This design was run with modified .lib files in place of the original ASAP7 PDK's. Gate delays, capacitances and power were changed (see the excerpt below), so these are not the results of the original ASAP7. The PDK's .lef, .gds and wire RC files are unchanged.

`config.mk`:
```
export PLATFORM = asap7
export DESIGN_NAME = biu_bus_controller
export DESIGN_NICKNAME = d
export VERILOG_FILES = /design/src/rtl/biu_bus_controller.sv
export SDC_FILE = /design/constraint.sdc
export NUM_CORES = 1
export LEC_CHECK = 0
export BUFFER_PORTS_ARGS = -buffer_cell BUFx2_ASAP7_75t_R
export CAP_MARGIN = 15
export CORE_ASPECT_RATIO = 1.25
export CORE_MARGIN = 1
export CORE_UTILIZATION = 54
export CORNER = TC
export DETAILED_ROUTE_END_ITERATION = 8
export HOLD_SLACK_MARGIN = 10.0
export PLACE_DENSITY = 0.86
export RECOVER_POWER = 25
export SYNTH_ARGS = -nofsm -noshare
export SYNTH_HDL_FRONTEND = slang
export SYNTH_SLANG_ARGS = --single-unit
export TC_NLDM_LIB_FILES = /design/modified/asap7sc7p5t_AO_RVT_TT_nldm_211120.lib /design/modified/asap7sc7p5t_INVBUF_RVT_TT_nldm_220122.lib /design/modified/asap7sc7p5t_OA_RVT_TT_nldm_211120.lib /design/modified/asap7sc7p5t_SIMPLE_RVT_TT_nldm_211120.lib /design/modified/asap7sc7p5t_SEQ_RVT_TT_nldm_220123.lib
```
`constraint.sdc`:
```
# times in ps, capacitances in fF
create_clock -name clk -period 860 [get_ports clk]
set_input_delay 172 -clock clk [delete_from_list [all_inputs] [get_ports clk]]
set_output_delay 172 -clock clk [all_outputs]
set_load 0.5 [all_outputs]
```
`src/rtl/biu_bus_controller.sv`:
```
`default_nettype none
// +----------------------------------------------------------------------------+
// | Module      : biu_bus_controller                                           |
// | Description : 8088 bus interface unit: T1-T4 bus sequencer, EU/prefetch    |
// |               arbitration, byte prefetch queue, 20-bit address formation.  |
// |               Optional macro WAIT_STATES_EN adds the ready input / Tw.     |
// | Revision    : 1.0 - initial release                                        |
// +----------------------------------------------------------------------------+
module biu_bus_controller #(
  parameter int QUEUE_DEPTH = 4,
  parameter int ADDR_W      = 20
) (
  input  logic              clk,
  input  logic              reset,
  input  logic [15:0]       cs_base,
  input  logic [15:0]       ip_start,
  input  logic              ip_load,
  input  logic              eu_req,
  input  logic              eu_wr,
  input  logic              eu_byte,
  input  logic [15:0]       eu_seg,
  input  logic [15:0]       eu_offset,
  input  logic [15:0]       eu_wdata,
  output logic              eu_ack,
  output logic [15:0]       eu_rdata,
  output logic [7:0]        q_byte,
  output logic              q_valid,
  input  logic              q_pop,
  output logic [ADDR_W-1:0] Direction,
  output logic              RD_WR,
  output logic              EN,
  output logic [7:0]        Data_out,
  output logic              Data_oe,
  input  logic [7:0]        Data_in
`ifdef WAIT_STATES_EN
  ,
  input  logic              ready
`endif
);

  localparam int PTR_W = $clog2(QUEUE_DEPTH);
  localparam int CNT_W = PTR_W + 1;
  localparam logic [CNT_W-1:0] C_FULL = CNT_W'(QUEUE_DEPTH);

  typedef enum logic [2:0] {
    S_IDLE = 3'd0,
    S_T1   = 3'd1,
    S_T2   = 3'd2,
    S_T3   = 3'd3,
    S_TW   = 3'd4,
    S_T4   = 3'd5
  } state_t;

  state_t                        state_q, state_d;
  logic                          cyc_eu_q, cyc_eu_d;
  logic                          cyc_wr_q, cyc_wr_d;
  logic                          eu_word_q, eu_word_d;
  logic                          word_lo_q, word_lo_d;
  logic [ADDR_W-1:0]             addr_q, addr_d;
  logic [7:0]                    wbyte_q, wbyte_d;
  logic [7:0]                    wdata_hi_q, wdata_hi_d;
  logic [15:0]                   seg_q, seg_d;
  logic [15:0]                   off_q, off_d;
  logic [7:0]                    lo_byte_q, lo_byte_d;
  logic [15:0]                   eu_rdata_q, eu_rdata_d;
  logic [15:0]                   fetch_off_q, fetch_off_d;
  logic                          pf_en_q, pf_en_d;
  logic                          discard_q, discard_d;
  logic [QUEUE_DEPTH-1:0][7:0]   mem_q, mem_d;
  logic [PTR_W-1:0]              wr_ptr_q, wr_ptr_d;
  logic [PTR_W-1:0]              rd_ptr_q, rd_ptr_d;
  logic [CNT_W-1:0]              count_q, count_d;

  logic w_sample;
  logic w_wait;
  logic w_push;
  logic w_pop;
  logic w_arb;
  logic w_in_data_phase;

`ifdef WAIT_STATES_EN
  assign w_sample = (state_q == S_T3 || state_q == S_TW) && ready;
  assign w_wait   = (state_q == S_T3 || state_q == S_TW) && !ready;
`else
  assign w_sample = (state_q == S_T3);
  assign w_wait   = 1'b0;
`endif

  function automatic logic [ADDR_W-1:0] phys_addr(input logic [15:0] seg, input logic [15:0] off);
    return ADDR_W'({seg, 4'h0}) + ADDR_W'(off);
  endfunction

  always_comb begin
    state_d     = state_q;
    cyc_eu_d    = cyc_eu_q;
    cyc_wr_d    = cyc_wr_q;
    eu_word_d   = eu_word_q;
    word_lo_d   = word_lo_q;
    addr_d      = addr_q;
    wbyte_d     = wbyte_q;
    wdata_hi_d  = wdata_hi_q;
    seg_d       = seg_q;
    off_d       = off_q;
    lo_byte_d   = lo_byte_q;
    eu_rdata_d  = eu_rdata_q;
    fetch_off_d = fetch_off_q;
    pf_en_d     = pf_en_q;
    discard_d   = discard_q;
    mem_d       = mem_q;
    wr_ptr_d    = wr_ptr_q;
    rd_ptr_d    = rd_ptr_q;
    count_d     = count_q;
    w_push      = 1'b0;
    w_arb       = 1'b0;

    case (state_q)
      S_IDLE:     w_arb   = 1'b1;
      S_T1:       state_d = S_T2;
      S_T2:       state_d = S_T3;
      S_T3, S_TW: state_d = w_wait ? S_TW : S_T4;
      S_T4:       w_arb   = 1'b1;
      default:    state_d = S_IDLE;
    endcase

    if (w_arb) begin
      state_d = S_IDLE;
      if (state_q == S_T4 && cyc_eu_q && word_lo_q) begin
        // High byte of a word transfer: same segment, offset+1 wrapping in 16 bits
        state_d   = S_T1;
        word_lo_d = 1'b0;
        addr_d    = phys_addr(seg_q, off_q + 16'd1);
        wbyte_d   = wdata_hi_q;
      end else if (eu_req && !(state_q == S_T4 && cyc_eu_q)) begin
        // The EU still holds eu_req during its own ack cycle, so it is not re-accepted then
        state_d    = S_T1;
        cyc_eu_d   = 1'b1;
        cyc_wr_d   = eu_wr;
        eu_word_d  = !eu_byte;
        word_lo_d  = !eu_byte;
        addr_d     = phys_addr(eu_seg, eu_offset);
        wbyte_d    = eu_wdata[7:0];
        wdata_hi_d = eu_wdata[15:8];
        seg_d      = eu_seg;
        off_d      = eu_offset;
        discard_d  = 1'b0;
      end else if (pf_en_q && count_q < C_FULL && !ip_load) begin
        state_d   = S_T1;
        cyc_eu_d  = 1'b0;
        cyc_wr_d  = 1'b0;
        eu_word_d = 1'b0;
        word_lo_d = 1'b0;
        addr_d    = phys_addr(cs_base, fetch_off_q);
        discard_d = 1'b0;
      end
    end

    if (w_sample && !cyc_wr_q) begin
      if (cyc_eu_q) begin
        if (word_lo_q)      lo_byte_d  = Data_in;
        else if (eu_word_q) eu_rdata_d = {Data_in, lo_byte_q};
        else                eu_rdata_d = {8'h00, Data_in};
      end else if (!discard_q && !ip_load) begin
        w_push = 1'b1;
      end
    end

    w_pop = q_pop && (count_q != '0) && !ip_load;

    if (ip_load) begin
      count_d     = '0;
      wr_ptr_d    = '0;
      rd_ptr_d    = '0;
      fetch_off_d = ip_start;
      pf_en_d     = 1'b1;
      if (!cyc_eu_q && state_q != S_IDLE && state_q != S_T4)
        discard_d = 1'b1;
    end else begin
      if (w_push) begin
        mem_d[wr_ptr_q] = Data_in;
        wr_ptr_d        = wr_ptr_q + PTR_W'(1);
        fetch_off_d     = fetch_off_q + 16'd1;
      end
      if (w_pop)
        rd_ptr_d = rd_ptr_q + PTR_W'(1);
      if (w_push && !w_pop)
        count_d = count_q + CNT_W'(1);
      else if (w_pop && !w_push)
        count_d = count_q - CNT_W'(1);
    end
  end

  always_ff @(posedge clk or posedge reset) begin
    if (reset) begin
      state_q     <= S_IDLE;
      cyc_eu_q    <= 1'b0;
      cyc_wr_q    <= 1'b0;
      eu_word_q   <= 1'b0;
      word_lo_q   <= 1'b0;
      addr_q      <= '0;
      wbyte_q     <= '0;
      wdata_hi_q  <= '0;
      seg_q       <= '0;
      off_q       <= '0;
      lo_byte_q   <= '0;
      eu_rdata_q  <= '0;
      fetch_off_q <= '0;
      pf_en_q     <= 1'b0;
      discard_q   <= 1'b0;
      mem_q       <= '0;
      wr_ptr_q    <= '0;
      rd_ptr_q    <= '0;
      count_q     <= '0;
    end else begin
      state_q     <= state_d;
      cyc_eu_q    <= cyc_eu_d;
      cyc_wr_q    <= cyc_wr_d;
      eu_word_q   <= eu_word_d;
      word_lo_q   <= word_lo_d;
      addr_q      <= addr_d;
      wbyte_q     <= wbyte_d;
      wdata_hi_q  <= wdata_hi_d;
      seg_q       <= seg_d;
      off_q       <= off_d;
      lo_byte_q   <= lo_byte_d;
      eu_rdata_q  <= eu_rdata_d;
      fetch_off_q <= fetch_off_d;
      pf_en_q     <= pf_en_d;
      discard_q   <= discard_d;
      mem_q       <= mem_d;
      wr_ptr_q    <= wr_ptr_d;
      rd_ptr_q    <= rd_ptr_d;
      count_q     <= count_d;
    end
  end

  assign w_in_data_phase = (state_q == S_T2) || (state_q == S_T3) ||
                           (state_q == S_TW) || (state_q == S_T4);

  assign Direction = (state_q != S_IDLE) ? addr_q : '0;
  assign RD_WR     = (state_q != S_IDLE) && cyc_wr_q;
  assign EN        = (state_q == S_T1);
  assign Data_oe   = cyc_wr_q && w_in_data_phase;
  assign Data_out  = Data_oe ? wbyte_q : 8'h00;
  assign eu_ack    = (state_q == S_T4) && cyc_eu_q && !word_lo_q;
  assign eu_rdata  = eu_rdata_q;
  assign q_valid   = (count_q != '0);
  assign q_byte    = q_valid ? mem_q[rd_ptr_q] : 8'h00;

endmodule
`default_nettype wire
```
`asap7_excerpts/config.mk`:
```
# Some lines of asap7/config.mk
# The design's config.mk overrides what is set with ?=.
export DONT_USE_CELLS          = *x1p*_ASAP7* *xp*_ASAP7*
export DONT_USE_CELLS          += SDF* ICG*
export IO_PLACER_H             ?= M4
export IO_PLACER_V             ?= M5
export PLACE_DENSITY ?= 0.60
export MIN_ROUTING_LAYER       ?= M2
export MIN_CLK_ROUTING_LAYER   ?= M4
export MAX_ROUTING_LAYER       ?= M7
```
`asap7_excerpts/tech.lef`:
```
# Some lines of asap7/lef/asap7_tech_1x_201209.lef
LAYER M2
  TYPE ROUTING ;
  DIRECTION HORIZONTAL ;
  WIDTH 0.018 ;
  PITCH 0.045 0.036 ;
END M2
LAYER M3
  TYPE ROUTING ;
  DIRECTION VERTICAL ;
  PITCH 0.036 ;
  WIDTH 0.018 ;
END M3
LAYER M4
  TYPE ROUTING ;
  DIRECTION HORIZONTAL ;
  PITCH 0.048 ;
  WIDTH 0.024 ;
END M4
LAYER M5
  TYPE ROUTING ;
  DIRECTION VERTICAL ;
  PITCH 0.048 ;
  WIDTH 0.024 ;
END M5
LAYER M6
  TYPE ROUTING ;
  DIRECTION HORIZONTAL ;
  PITCH 0.064 ;
  WIDTH 0.032 ;
END M6
LAYER M7
  TYPE ROUTING ;
  DIRECTION VERTICAL ;
  PITCH 0.064 ;
  WIDTH 0.032 ;
  TYPE ROUTING ;
  DIRECTION VERTICAL ;
END M7
# Some lines of asap7/lef/asap7sc7p5t_28_R_1x_220121a.lef
SITE asap7sc7p5t
  CLASS CORE ;
  SIZE 0.054 BY 0.270 ;
END asap7sc7p5t
```
`asap7_excerpts/setRC.tcl`:
```
# Some lines of asap7/setRC.tcl
# Resistance in kohm and capacitance in fF, per um of wire. Final timing uses extracted values instead.
set_layer_rc -layer M2 -resistance 4.62311E-02 -capacitance 1.84542E-01
set_layer_rc -layer M3 -resistance 3.63251E-02 -capacitance 1.53955E-01
set_layer_rc -layer M4 -resistance 2.03083E-02 -capacitance 1.89434E-01
set_layer_rc -layer M5 -resistance 1.93005E-02 -capacitance 1.71593E-01
set_layer_rc -layer M6 -resistance 1.18619E-02 -capacitance 1.76146E-01
set_layer_rc -layer M7 -resistance 1.25311E-02 -capacitance 1.47030E-01
set_wire_rc -signal -resistance 3.23151E-02 -capacitance 1.73323E-01
set_wire_rc -clock -resistance 5.13971E-02 -capacitance 1.44549E-01
```
`asap7_excerpts/modified/cells.lib`:
```
/* modified .lib: these are not the original PDK's values */
/* An excerpt, not the whole library; the values are the modified ones that the flow read. Cells:
   for some kinds of gate, the type with the most total area after synthesis (run 1). It also covers
   part of the worst setup path after layout (run 1). Some of that path's arcs have their delay
   table, with only the index points near the path's slews and loads. Where several tables fit an
   arc's edges, the slowest sets its delay; tables that set no delay on this path are left out.
   Further tables are examples, with their first few index points only. Units and nominal
   conditions, the same in each file, are given once. Other cells, attributes and tables are
   omitted. */
/* /design/modified/asap7sc7p5t_AO_RVT_TT_nldm_211120.lib (modified) */
library (asap7sc7p5t_AO_RVT_TT_nldm_211120) {
  delay_model : table_lookup;
  capacitive_load_unit (1,ff);
  leakage_power_unit : "1pW";
  time_unit : "1ps";
  voltage_unit : "1V";
  input_threshold_pct_fall : 50;
  input_threshold_pct_rise : 50;
  nom_voltage : 0.7;
  output_threshold_pct_fall : 50;
  output_threshold_pct_rise : 50;
  slew_lower_threshold_pct_fall : 10;
  slew_lower_threshold_pct_rise : 10;
  slew_upper_threshold_pct_fall : 90;
  slew_upper_threshold_pct_rise : 90;
  lu_table_template (delay_template_7x7_x1) {
    variable_1 : input_net_transition;
    variable_2 : total_output_net_capacitance;
  }
  cell (AO21x1_ASAP7_75t_R) {
    area : 0.08748;
    leakage_power () {
      value : 89.7864;
    }
    pin (Y) {
      direction : output;
      function : "(A1 * A2) + (B)";
      max_capacitance : 46.08;
    }
    pin (A1) {
      direction : input;
      capacitance : 0.478181;
    }
    pin (A2) {
      direction : input;
      capacitance : 0.490217;
    }
    pin (B) {
      direction : input;
      capacitance : 0.490834;
    }
  }
  cell (AO32x1_ASAP7_75t_R) {
    area : 0.11664;
    pin (Y) {
      direction : output;
      function : "(A1 * A2 * A3) + (B1 * B2)";
      max_capacitance : 46.08;
      timing () {
        related_pin : "B1";
        timing_sense : positive_unate;
        timing_type : combinational;
        when : "(A1 * A2 * !A3 * B2)";
        cell_fall (delay_template_7x7_x1) {
          index_1 ("10, 20");
          index_2 ("0.72, 1.44");
          values ( \
            "38.115, 42.6665", \
            "41.8773, 46.3116" \
          );
        }
      }
    }
    pin (A1) {
      direction : input;
      capacitance : 0.432063;
    }
    pin (A2) {
      direction : input;
      capacitance : 0.35851;
    }
    pin (A3) {
      direction : input;
      capacitance : 0.400181;
    }
    pin (B1) {
      direction : input;
      capacitance : 0.381024;
    }
    pin (B2) {
      direction : input;
      capacitance : 0.344974;
    }
  }
}
/* /design/modified/asap7sc7p5t_INVBUF_RVT_TT_nldm_220122.lib (modified) */
library (asap7sc7p5t_INVBUF_RVT_TT_nldm_211120) {
  lu_table_template (delay_template_7x7_x1) {
    variable_1 : input_net_transition;
    variable_2 : total_output_net_capacitance;
  }
  cell (BUFx2_ASAP7_75t_R) {
    area : 0.0729;
    leakage_power () {
      value : 54.5704;
    }
    pin (Y) {
      direction : output;
      function : "A";
      max_capacitance : 92.16;
      timing () {
        related_pin : "A";
        timing_sense : positive_unate;
        timing_type : combinational;
        cell_rise (delay_template_7x7_x1) {
          index_1 ("5, 10, 20");
          index_2 ("1.44, 2.88");
          values ( \
            "20.5669, 24.5936", \
            "22.7258, 26.668", \
            "26.6492, 30.618" \
          );
        }
      }
    }
    pin (A) {
      direction : input;
      capacitance : 0.566336;
    }
  }
  cell (INVx1_ASAP7_75t_R) {
    area : 0.04374;
    leakage_power () {
      value : 32.23;
    }
    pin (Y) {
      direction : output;
      function : "!A";
      max_capacitance : 46.08;
      timing () {
        related_pin : "A";
        timing_sense : negative_unate;
        timing_type : combinational;
        cell_rise (delay_template_7x7_x1) {
          index_1 ("5, 10, 20");
          index_2 ("0.72, 1.44");
          values ( \
            "9.9463, 14.1714", \
            "12.5271, 16.7269", \
            "16.6942, 21.9868" \
          );
        }
      }
    }
    pin (A) {
      direction : input;
      capacitance : 0.570334;
    }
  }
}
/* /design/modified/asap7sc7p5t_OA_RVT_TT_nldm_211120.lib (modified) */
library (asap7sc7p5t_OA_RVT_TT_nldm_211120) {
  lu_table_template (delay_template_7x7_x1) {
    variable_1 : input_net_transition;
    variable_2 : total_output_net_capacitance;
  }
  power_lut_template (power_template_7x7_x1) {
    variable_1 : input_transition_time;
    variable_2 : total_output_net_capacitance;
  }
  cell (OA211x2_ASAP7_75t_R) {
    area : 0.11664;
    pin (Y) {
      direction : output;
      function : "(A1 * B * C) + (A2 * B * C)";
      max_capacitance : 92.16;
      timing () {
        related_pin : "A1";
        timing_sense : positive_unate;
        timing_type : combinational;
        cell_fall (delay_template_7x7_x1) {
          index_1 ("20, 40");
          index_2 ("1.44, 2.88, 5.76");
          values ( \
            "32.7791, 36.4551, 42.3866", \
            "37.3989, 41.0272, 46.9111" \
          );
        }
      }
    }
    pin (A1) {
      direction : input;
      capacitance : 0.414878;
    }
    pin (A2) {
      direction : input;
      capacitance : 0.439372;
    }
    pin (B) {
      direction : input;
      capacitance : 0.33474;
    }
    pin (C) {
      direction : input;
      capacitance : 0.343786;
    }
  }
  cell (OA21x2_ASAP7_75t_R) {
    area : 0.10206;
    leakage_power () {
      value : 69.3506;
    }
    pin (Y) {
      direction : output;
      function : "(A1 * B) + (A2 * B)";
      max_capacitance : 92.16;
      internal_power () {
        related_pin : "B";
        when : "(!A1 * A2)";
        rise_power (power_template_7x7_x1) {
          index_1 ("5, 10, 20");
          index_2 ("1.44, 2.88, 5.76");
          values ( \
            "0.0943976, 0.0989593, 0.103588", \
            "0.0923852, 0.0968094, 0.101556", \
            "0.0901109, 0.0921591, 0.0973143" \
          );
        }
      }
    }
    pin (A1) {
      direction : input;
      capacitance : 0.471481;
    }
    pin (A2) {
      direction : input;
      capacitance : 0.497157;
    }
    pin (B) {
      direction : input;
      capacitance : 0.486756;
    }
  }
}
/* /design/modified/asap7sc7p5t_SIMPLE_RVT_TT_nldm_211120.lib (modified) */
library (asap7sc7p5t_SIMPLE_RVT_TT_nldm_211120) {
  lu_table_template (delay_template_7x7_x1) {
    variable_1 : input_net_transition;
    variable_2 : total_output_net_capacitance;
  }
  power_lut_template (power_template_7x7_x1) {
    variable_1 : input_transition_time;
    variable_2 : total_output_net_capacitance;
  }
  cell (AND2x2_ASAP7_75t_R) {
    area : 0.08748;
    leakage_power () {
      value : 76.3909;
    }
    pin (Y) {
      direction : output;
      function : "(A * B)";
      max_capacitance : 92.16;
      timing () {
        related_pin : "B";
        timing_sense : positive_unate;
        timing_type : combinational;
        cell_fall (delay_template_7x7_x1) {
          index_1 ("40, 80");
          index_2 ("1.44, 2.88, 5.76");
          values ( \
            "53.0321, 58.5338, 67.6381", \
            "68.6824, 74.5436, 84.1735" \
          );
        }
      }
    }
    pin (A) {
      direction : input;
      capacitance : 0.410827;
    }
    pin (B) {
      direction : input;
      capacitance : 0.447374;
    }
  }
  cell (FAx1_ASAP7_75t_R) {
    area : 0.20412;
    pin (CON) {
      direction : output;
      function : "(!A * !B) + (!A * !CI) + (!B * !CI)";
      max_capacitance : 46.08;
      timing () {
        related_pin : "B";
        timing_sense : negative_unate;
        timing_type : combinational;
        when : "(A * !CI)";
        cell_fall (delay_template_7x7_x1) {
          index_1 ("10, 20");
          index_2 ("1.44, 2.88, 5.76, 11.52");
          values ( \
            "23.2478, 32.2578, 50.0521, 85.4321", \
            "26.7588, 35.8534, 53.7044, 89.1926" \
          );
        }
      }
    }
    pin (SN) {
      direction : output;
      function : "(A * B * !CI) + (A * !B * CI) + (!A * B * CI) + (!A * !B * !CI)";
      max_capacitance : 46.08;
    }
    pin (A) {
      direction : input;
      capacitance : 1.51638;
    }
    pin (B) {
      direction : input;
      capacitance : 1.65727;
    }
    pin (CI) {
      direction : input;
      capacitance : 1.2404;
    }
  }
  cell (MAJx2_ASAP7_75t_R) {
    area : 0.13122;
    leakage_power () {
      value : 70.7908;
    }
    pin (Y) {
      direction : output;
      function : "(A * B) + (A * C) + (B * C)";
      max_capacitance : 92.16;
    }
    pin (A) {
      direction : input;
      capacitance : 0.496023;
    }
    pin (B) {
      direction : input;
      capacitance : 0.935999;
    }
    pin (C) {
      direction : input;
      capacitance : 0.795978;
    }
  }
  cell (NAND2x1_ASAP7_75t_R) {
    area : 0.08748;
    leakage_power () {
      value : 31.0201;
    }
    pin (Y) {
      direction : output;
      function : "(!A) + (!B)";
      max_capacitance : 46.08;
      timing () {
        related_pin : "A";
        timing_sense : negative_unate;
        timing_type : combinational;
        cell_rise (delay_template_7x7_x1) {
          index_1 ("5, 10");
          index_2 ("0.72, 1.44");
          values ( \
            "18.6788, 24.0143", \
            "21.7665, 27.2772" \
          );
        }
      }
      internal_power () {
        related_pin : "B";
        rise_power (power_template_7x7_x1) {
          index_1 ("5, 10");
          index_2 ("0.72, 1.44");
          values ( \
            "0.126032, 0.131045", \
            "0.121074, 0.125002" \
          );
        }
      }
    }
    pin (A) {
      direction : input;
      capacitance : 0.970379;
    }
    pin (B) {
      direction : input;
      capacitance : 0.970524;
    }
  }
  cell (NOR2x1_ASAP7_75t_R) {
    area : 0.08748;
    leakage_power () {
      value : 59.0852;
    }
    pin (Y) {
      direction : output;
      function : "(!A * !B)";
      max_capacitance : 46.08;
      timing () {
        related_pin : "A";
        timing_sense : negative_unate;
        timing_type : combinational;
        cell_rise (delay_template_7x7_x1) {
          index_1 ("5, 10, 20");
          index_2 ("0.72, 1.44");
          values ( \
            "12.5348, 16.324", \
            "14.5655, 18.3847", \
            "17.7898, 22.0395" \
          );
        }
      }
    }
    pin (A) {
      direction : input;
      capacitance : 0.89121;
    }
    pin (B) {
      direction : input;
      capacitance : 0.90529;
    }
  }
  cell (OR3x1_ASAP7_75t_R) {
    area : 0.08748;
    leakage_power () {
      value : 73.102;
    }
    pin (Y) {
      direction : output;
      function : "(A) + (B) + (C)";
      max_capacitance : 46.08;
      timing () {
        related_pin : "C";
        timing_sense : positive_unate;
        timing_type : combinational;
        cell_fall (delay_template_7x7_x1) {
          index_1 ("10, 20, 40, 80");
          index_2 ("1.44, 2.88, 5.76");
          values ( \
            "53.5801, 63.3384, 80.1689", \
            "56.9971, 66.715, 83.6005", \
            "63.1033, 72.8885, 89.7264", \
            "72.0162, 82.1412, 99.2717" \
          );
        }
      }
    }
    pin (A) {
      direction : input;
      capacitance : 0.508698;
    }
    pin (B) {
      direction : input;
      capacitance : 0.475633;
    }
    pin (C) {
      direction : input;
      capacitance : 0.475879;
    }
  }
  cell (TIEHIx1_ASAP7_75t_R) {
    area : 0.04374;
    leakage_power () {
      value : 0.306892;
    }
    pin (H) {
      direction : output;
      function : "1";
    }
  }
  cell (XNOR2x2_ASAP7_75t_R) {
    area : 0.16038;
    leakage_power () {
      value : 89.8841;
    }
    pin (Y) {
      direction : output;
      function : "(A * B) + (!A * !B)";
      max_capacitance : 92.16;
    }
    pin (A) {
      direction : input;
      capacitance : 0.924022;
    }
    pin (B) {
      direction : input;
      capacitance : 0.893331;
    }
  }
  cell (XOR2x2_ASAP7_75t_R) {
    area : 0.16038;
    pin (Y) {
      direction : output;
      function : "(A * !B) + (!A * B)";
      max_capacitance : 92.16;
      timing () {
        related_pin : "B";
        timing_sense : negative_unate;
        timing_type : combinational;
        when : "A";
        cell_rise (delay_template_7x7_x1) {
          index_1 ("20, 40, 80, 160");
          index_2 ("1.44, 2.88");
          values ( \
            "37.362, 41.1142", \
            "43.1795, 46.9969", \
            "51.4816, 55.2317", \
            "63.3067, 67.0829" \
          );
        }
      }
    }
    pin (A) {
      direction : input;
      capacitance : 0.874795;
    }
    pin (B) {
      direction : input;
      capacitance : 0.923429;
    }
  }
}
/* /design/modified/asap7sc7p5t_SEQ_RVT_TT_nldm_220123.lib (modified) */
library (asap7sc7p5t_SEQ_RVT_TT_nldm_220123) {
  lu_table_template (delay_template_7x7) {
    variable_1 : input_net_transition;
    variable_2 : total_output_net_capacitance;
  }
  power_lut_template (passive_power_template_7x1) {
    variable_1 : input_transition_time;
  }
  cell (DFFASRHQNx1_ASAP7_75t_R) {
    area : 0.37908;
    leakage_power () {
      value : 184.675;
    }
    pin (QN) {
      direction : output;
      function : "IQN";
      max_capacitance : 46.08;
      timing () {
        related_pin : "CLK";
        timing_sense : non_unate;
        timing_type : rising_edge;
        cell_fall (delay_template_7x7) {
          index_1 ("10, 20, 40, 80");
          index_2 ("5.76, 11.52, 23.04");
          values ( \
            "79.9033, 100.874, 138.484", \
            "83.1656, 104.138, 141.749", \
            "88.6671, 109.655, 147.236", \
            "96.6449, 117.636, 155.227" \
          );
        }
      }
    }
    pin (CLK) {
      direction : input;
      capacitance : 0.370319;
      internal_power () {
        when : "(!D * !RESETN * !SETN * !QN)";
        rise_power (passive_power_template_7x1) {
          index_1 ("5, 10");
          values ( \
            "0.144188, 0.142618" \
          );
        }
      }
    }
    pin (D) {
      direction : input;
      capacitance : 0.449343;
    }
    pin (RESETN) {
      direction : input;
      capacitance : 0.591832;
    }
    pin (SETN) {
      direction : input;
      capacitance : 0.86356;
    }
    ff (IQN,IQNN) {
      clear : "!SETN";
      clocked_on : "CLK";
      next_state : "!D";
      preset : "!RESETN";
    }
  }
}
```
# results with the modified .lib
Cells and area after synthesis (run 1), for the excerpt's cell types
instances and area
  library cell                   count  area (µm²)
  DFFASRHQNx1                    156    59.136
  OA21x2                         121    12.349
  NAND2x1                        139    12.160
  OA211x2                        71     8.281
  XNOR2x2                        51     8.179
  AO21x1                         85     7.436
  BUFx2                          67     4.884
  XOR2x2                         29     4.651
  NOR2x1                         53     4.636
  INVx1                          95     4.155
  OR3x1                          46     4.024
  AND2x2                         39     3.412
  MAJx2                          17     2.231
  AO32x1                         15     1.750
  FAx1                           3      0.612
  TIEHIx1                        1      0.044
  types not in the excerpt (24)  193    22.759
  all cells                      1181   160.701

Cell delays on the worst setup path of the routed design (run 1)
Extracted parasitics: loads include the wires, and delays are computed at the effective capacitance, not at the whole load.

launch
  kind = reg-to-reg
  clock arrival at the launching flip-flop = 108.3 ps

arcs
  library cell  pins       edges         wire delay to the input (ps)  slew at the input (ps)  fanout  output load (fF)  arc delay (ps)  output arrival (ps)
  DFFASRHQNx1   CLK to QN  rise to fall  0.0                           20.7                    8       6.24              84.9            193.3
  OR5x1         E to Y     fall to fall  0.4                           59.2                    8       5.72              126.7           320.4
  XOR2x2        B to Y     fall to rise  0.7                           85.6                    1       1.73              53.0            374.2
  FAx1          B to CON   rise to fall  0.1                           15.2                    5       3.69              39.0            413.3
  AND2x2        B to Y     fall to fall  0.2                           64.7                    2       0.83              60.3            473.7
  AO32x1        B1 to Y    fall to fall  0.0                           17.0                    1       0.75              41.0            514.7
  OR3x1         C to Y     fall to fall  0.1                           16.0                    4       2.32              61.5            576.3
  OR3x1         C to Y     fall to fall  0.3                           38.1                    3       2.95              72.5            649.1
  AO211x2       A1 to Y    fall to fall  0.3                           45.7                    2       1.58              40.4            689.8
  OR4x1         A to Y     fall to fall  0.1                           15.1                    2       1.43              61.9            751.8
  OA211x2       A1 to Y    fall to fall  0.1                           31.4                    2       1.00              34.3            786.1
  OR4x1         D to Y     fall to fall  0.0                           12.8                    1       1.03              65.5            851.6
  XOR2x2        B to Y     fall to rise  0.1                           27.5                    1       0.45              37.0            888.7
  OA211x2       A2 to Y    rise to rise  0.0                           8.8                     1       0.63              22.6            911.3

at the end point
  data arrival time = 911.3 ps
  required time = 949.0 ps
  slack = 37.6 ps

# results with the modified .lib
==> metrics, run 1 <==
status finished, violations left; violated checks max-slew violations; Seq pwr share between 20 and 30%; worst-case reg-to-reg path depth 13; Setup Skew 7.39 ps; DP HPWL approximately 2.6 mm; Mapped Cells 1181; DRT Wirelength roughly 3.5 mm; H-tree level count 4; final cell utilization of the core 62.5%; asr flop ratio synth between 90% and 100%; row count between 70 and 80; Clk pwr share 17.2%; syn avg cell area 0.136 um2; clock tree buffer depth 2; crit-path max FO 8; Worst-path clk slew around 21 ps; vias in the first global route approximately 11000; setup TNS 0 ps; average wire per standard cell 2.16 um; CTS resizes 0; Hold Crit Depth 1; total grt overflow 0; sequential element share of the synthesized area about 37%; fin. max-slew vios roughly 160; Logic pwr share between 50% and 60%; Starting Density roughly 54%; Worst slew margin -71.0%; Critical Path Start Type flop; Via density about 7.5; Hold Path Origin eu_word_q; sw power between 400 and 500 uW; gr usage total 11.3%; Core ar. between 200 and 300 um2; first drt pass iteration count 4; post-synth top area share between 30% and 40%; Mapped Area 161 um2; Max Cap Viol 0; fin nets between 1500 and 2000; # port buffers around 150; Num CTS Buffers 17; # IOs ~150; fin crit period a little over 800 ps; Area Overhead vs Synth 14.7%; ANT cells 0; die width ~17 um; DR DRC count 0; ys flop type DFFASRHQNx1; Die Ht between 20 and 25 um; reg-to-reg critical path startpoint off_q[4]; hold_ws 53.0 ps; Distinct cells, synth 40; Worst Setup End Kind flop; final hold vios 0; Worst Tran Pin Value around 550 ps; Sw Ratio 46.5%; first-pass GRT wire length ~5.5 mm; Initial DRC Count between 200 and 300; FMAX 1220 MHz; RD Place Congestion approximately 0.58; largest net degree at the start of global routing 106; CTS Sinks between 150 and 200; crit path DAT 911 ps; WP data required 949 ps; Post-CTS Setup Bufs 0; top post-synthesis cells by area DFFASRHQNx1, OA21x2, NAND2x1, OA211x2, XNOR2x2; vias 12013; clock latency at the later pin of the worst-skew pair ~110 ps; P_leak around 0.067 uW; clock root buffer BUFx4; flops & latches, synth 156; # setup viols final 0; hold buffer count at cts 0; Final ANT Viol Nets 0; Pint around 530 uW; crit share post-route a little over nine tenths; Yosys warnings 1; share of cells above drive strength 1 between 30% and 40%; fill count around 1500; CTS tree done; RSZ-0062 raised after global routing no; die area about 370 um2; peak supply drop 2200 uV; Crit Path Class flop to flop; largest area contributor in the netlist DFFASRHQNx1; CP Launch Point off_q[4]; min-delay worst type flop to flop; Pwr Density about 5400 nW/um2
-- metal layers --
layer,vias up,track usage (%),wire length (um)
M7,-,0,0
M1,4456,-,-
M5,2,3.71,148
M2,6630,23.6,1100
M3,803,24.7,1840
M4,120,2.82,371
M6,2,0,0
-- cell type report --
class                           count  area (um2)  share of cell area [%]
Tap cell                          142        4.14                    2.25
Clock inverter                     14        2.71                    1.47
Sequential cell                   156        59.1                    32.1
Timing Repair Buffer              161        11.9                    6.47
Multi-Input combinational cell    858        92.0                    49.9
Clock buffer                       18        3.48                    1.89
Tie cell                          156        6.82                    3.70
Inverter                           95        4.16                    2.25
-- critical path: stages, from the launching register on --
cell and delay [ps]:
DFFASRHQNx1 85, OR5x1 127, XOR2x2 53, FAx1 39
AND2x2 60, AO32x1 41, OR3x1 61, OR3x1 73
AO211x2 40, OR4x1 62, OA211x2 34, OR4x1 65
XOR2x2 37, OA211x2 23
-- state kept, by name, indices dropped and copies added (netlist names) --
| register | count |
|---|---|
| off_q | 16 |
| word_lo_q | 1 |
| pf_en_q | 1 |
| wr_ptr_q | 2 |
| discard_q | 1 |
| state_q | 3 |
| wdata_hi_q | 8 |
| eu_word_q | 1 |
| eu_rdata | 16 |
| seg_q | 16 |
| wbyte_q | 8 |
| cyc_wr_q | 1 |
| mem_q | 32 |
| count_q | 3 |
| fetch_off_q | 16 |
| addr_q | 20 |
| rd_ptr_q | 2 |
| cyc_eu_q | 1 |
| lo_byte_q | 8 |
-- per-stage QoR --
stage / setup slack [ps] / instance area (um2) / total power (uW) / std cells
floorplan: 25.8 / 167 / 725 / 1336
global placement: 62.4 / 178 / 813 / 1568
detailed placement: 51.0 / 178 / 824 / 1568
CTS: 43.3 / 185 / 997 / 1600
global route: 21.3 / 184 / 1040 / 1600
finish: 37.6 / 184 / 999 / 1600
-- cells in the mapped netlist (all sizes together), types with 3 or more instances --
| master | number |
|---|---|
| AO221 | 11 |
| AND4 | 4 |
| DFFASRHQN | 156 |
| XNOR2 | 51 |
| FA | 3 |
| OR4 | 17 |
| OA31 | 5 |
| OR2 | 33 |
| AND3 | 39 |
| AOI22 | 3 |
| NAND3 | 3 |
| AO21 | 85 |
| XOR2 | 29 |
| INV | 95 |
| BUF | 71 |
| MAJ | 17 |
| AO211 | 5 |
| NAND2 | 139 |
| AO32 | 15 |
| AND2 | 39 |
| OR3 | 46 |
| NOR2 | 53 |
| AO22 | 12 |
| OA21 | 121 |
| NOR3 | 4 |
| OAI21 | 15 |
| AOI21 | 24 |
| OA211 | 71 |
| AO31 | 3 |
-- placed cells by master (no fill, tap or decap), types with 24 or more instances in the layout --
master,synthesis,layout
AO21x1,85,85
AND2x2,39,39
INVx1,95,95
OR2x2,33,33
XNOR2x2,51,51
AND3x1,39,39
TIEHIx1,1,156
OR3x1,46,46
NOR2x1,53,53
OA211x2,71,71
AOI21x1,24,24
BUFx2,67,152
DFFASRHQNx1,156,156
XOR2x2,29,29
NAND2x1,139,139
OA21x2,121,121
-- power groups by stage --
stage | Combinational (uW) | Clock [uW] | Sequential [uW]
final | 569 | 172 | 258
after detailed placement | 564 | 0 | 260
after global placement | 555 | 0 | 258
after CTS | 568 | 172 | 257
after floorplan | 491 | 0 | 234
after global routing | 599 | 180 | 265
-- logic make-up after synthesis --
logic type,synth area share [%]
other,0.0272
and+or+nand+nor,21.2
DFF,36.8
xor gates and xnor gates,7.98
AOI/OAI and AO/OA,26.3
adders and majority gates,1.77
buffers and inverters,5.92
-- worst paths after layout --
path / to / slack (ps)
min in group asynchronous: wdata_hi_q[5] / 214
max in group asynchronous: mem_q[10] / 270
worst max-delay path: addr_q[18] / 38
worst min register to register: eu_word_q / 53
worst min-delay path: eu_word_q / 53
worst max register to register: addr_q[18] / 38
Note: power is estimated with default switching activity, not from simulation.
==> run 2, diff against run 1 <==
--- a/config.mk
+++ b/config.mk
@@ -7,9 +7,11 @@
 export LEC_CHECK = 0
 export BUFFER_PORTS_ARGS = -buffer_cell BUFx2_ASAP7_75t_R
 export CAP_MARGIN = 15
+export CELL_PAD_IN_SITES_DETAIL_PLACEMENT = 2
+export CELL_PAD_IN_SITES_GLOBAL_PLACEMENT = 2
 export CORE_ASPECT_RATIO = 1.25
 export CORE_MARGIN = 1
-export CORE_UTILIZATION = 54
+export CORE_UTILIZATION = 36
 export CORNER = TC
 export DETAILED_ROUTE_END_ITERATION = 8
 export HOLD_SLACK_MARGIN = 10.0
# results with the modified .lib
==> run 2 against run 1 <==
The run ends with max-capacitance violations, max-slew violations unresolved. Non-clock buffer count up 3. Setup slack better by 12 ps. Sequential share of layout area down 0.29 points. Critical path type unchanged. Sequential power about the same. First-iteration DRC count down 21%. Global-route usage down 2.0 points. Power up 5.4%. Count of clock-buffer cells in the layout up 1. Combinational power up 0.7%.
==> metrics, run 2 (synthesis results as in run 1) <==
Final ANT Viol Nets 0 (unchanged); die area 535 um2 (+44%); status finished, violations left; DP HPWL 3.14 mm (+21%); crit-path max FO 8 (unchanged); vias 11822 (-1.6%); share of cells above drive strength 1 39.4% (+0.12 points); P_leak 0.0682 uW (+2.0%); register-to-register setup slack 49 ps (+12 ps); ANT cells 0 (unchanged); average wire per standard cell 2.48 um (+15%); Critical R2R Capture addr_q[18]; WP data required 938 ps (-11 ps); crit share post-route 94.3% (-1.4 points); Worst slew margin -147% (-76 points); DP Worst Slack 56.3 ps (+5.27 ps); row count 87 (+23%); Largest Register mem_q; clock root buffer BUFx8; FMAX 1230 MHz (+1.4%); Hold Crit Depth 1 (unchanged); max reg flops 32 (unchanged); RD Place Congestion 0.552 (-4.4%); Setup Skew 8.63 ps (+1.24 ps); Post-CTS Setup Bufs 0 (unchanged); RSZ-0062 raised after global routing no; min-delay worst type flop to flop; fin nets 1546 (+0.19%); CTS tree done; Area Overhead vs Synth 15.8%; Pwr Density 5660 nW/um2 (+4.4%); clock tree buffer depth 2 (unchanged); violated checks max-capacitance violations, max-slew violations; most frequent cells in the layout DFFASRHQNx1, TIEHIx1, BUFx2; Starting Density 36.3% (-18 points); worst hold endpoint eu_word_q; Hold Path Origin eu_word_q; hold buffer count at cts 0 (unchanged); critical path's largest stage delay 117 ps (-10 ps); final hold vios 0 (unchanged); CTS resizes 0 (unchanged); Core ar. 443 um2 (+50%); Num CTS Buffers 17 (unchanged); first-pass GRT wire length 6.29 mm (+15%); Worst Tran Pin Value 791 ps (+244 ps); crit path DAT 889 ps (-22 ps); gr usage total 9.33% (-2.0 points); first drt pass iteration count 4 (unchanged); # port buffers 151 (unchanged); reg-to-reg critical path startpoint off_q[0]; Worst-path clk slew 15 ps (-5 ps); Initial DRC Count 223 (-21%); Worst Setup End Kind flop; vias in the first global route 11661 (+5.9%); Critical Path, Cell by Cell OR5x1, XOR2x2, FAx1, AND2x2, AO32x1, OR3x1, OR3x1, AO211x2, OR4x1, OA211x2, OR4x1, XOR2x2, OA211x2; # setup viols final 0 (unchanged); peak supply drop 2270 uV (+3.2%); DR DRC count 0 (unchanged); Critical Path Start Type flop; CP max-delay cell OR5x1; worst-case reg-to-reg path depth 13 (unchanged); die width 20.9 um (+20%); CP top delay family simple AND/OR/NAND/NOR gates; Max Cap Viol 1 (+1); final cell utilization of the core 42.0% (-20 points); hold_ws 53.3 ps (+0.239 ps); largest net degree at the start of global routing 85 (-20%); fin crit period 811 ps (-11.7 ps); H-tree level count 4 (unchanged); CTS Sinks 156 (unchanged); fin. max-slew vios 159 (unchanged); Crit Path Class flop to flop; clock latency at the later pin of the worst-skew pair 102 ps (-7 ps); Largest regs mem_q x32, addr_q x20; crit path buf inv count 0 (unchanged); total grt overflow 0 (unchanged); Via density 7.23 (-3.7%); setup TNS 0 ps (unchanged); PnR worst setup slack 49.3 ps (+11.7 ps); Die Ht 25.6 um (+20%); # IOs 152 (unchanged); DRT Wirelength 4.06 mm (+17%)
[run 2: cell count changes in the layout (fill, tap and decap cells not counted), moves of 3 or more]
cell          before  now
CKINVDCx5p33       4    0
BUFx16f            0   16
INVx5              0    4
BUFx10            16    0
BUFx3              8   11
[run 2: area by class of cell]
type	count	area, um2
Clock buffer	19	5.50
Clock inverter	13	1.20
Fill cell	2703	257
Inverter	95	4.16
Multi-Input combinational cell	858	92.0
Sequential cell	156	59.1
Tap cell	174	5.07
Tie cell	156	6.82
Timing Repair Buffer	164	12.2
[run 2: report_power, final]
group	leakage [uW]	internal (uW)	switching (uW)
Combinational	0.0457	283	289
Clock	0.00436	126	95.4
Sequential	0.0182	170	89.3
Total	0.0682	579	474
[run 2: per-stage QoR]
stage,total power (uW),std cells,area (um2)
floorplan,725,1336,167
global placement,824,1603,180
detailed placement,837,1603,180
CTS,1060,1635,186
global route,1110,1635,186
finish,1050,1635,186
[run 2: metal layers]
| metal | track usage (%) | routed length, um | up-vias |
|---|---|---|---|
| M1 | - | - | 4462 |
| M2 | 18.9 | 1470 | 6806 |
| M3 | 21.4 | 2230 | 442 |
| M4 | 2.11 | 237 | 110 |
| M5 | 2.63 | 126 | 2 |
| M6 | 0 | 0 | 0 |
| M7 | 0 | 0 | - |
[run 2: worst max path at each step]
stage	start	endpoint	depth (start not counted)	slack (ps)
6_report	off_q[0]	addr_q[18]	13	49
5_1_grt	off_q[0]	addr_q[18]	13	32
4_1_cts	off_q[0]	addr_q[18]	13	47
3_5_place_dp	off_q[0]	addr_q[18]	13	56
3_3_place_gp	off_q[0]	addr_q[18]	14	65
2_1_floorplan	off_q[0]	addr_q[18]	16	26
[run 2: worst reg2reg max path, delay by kind of cell (launching register included)]
kind | cells | stage delay (ps)
adders and majority gates | 1 | 40
and+or+nand+nor | 6 | 441
DFF | 1 | 81
xor gates and xnor gates | 2 | 91
AOI/OAI and AO/OA | 4 | 138
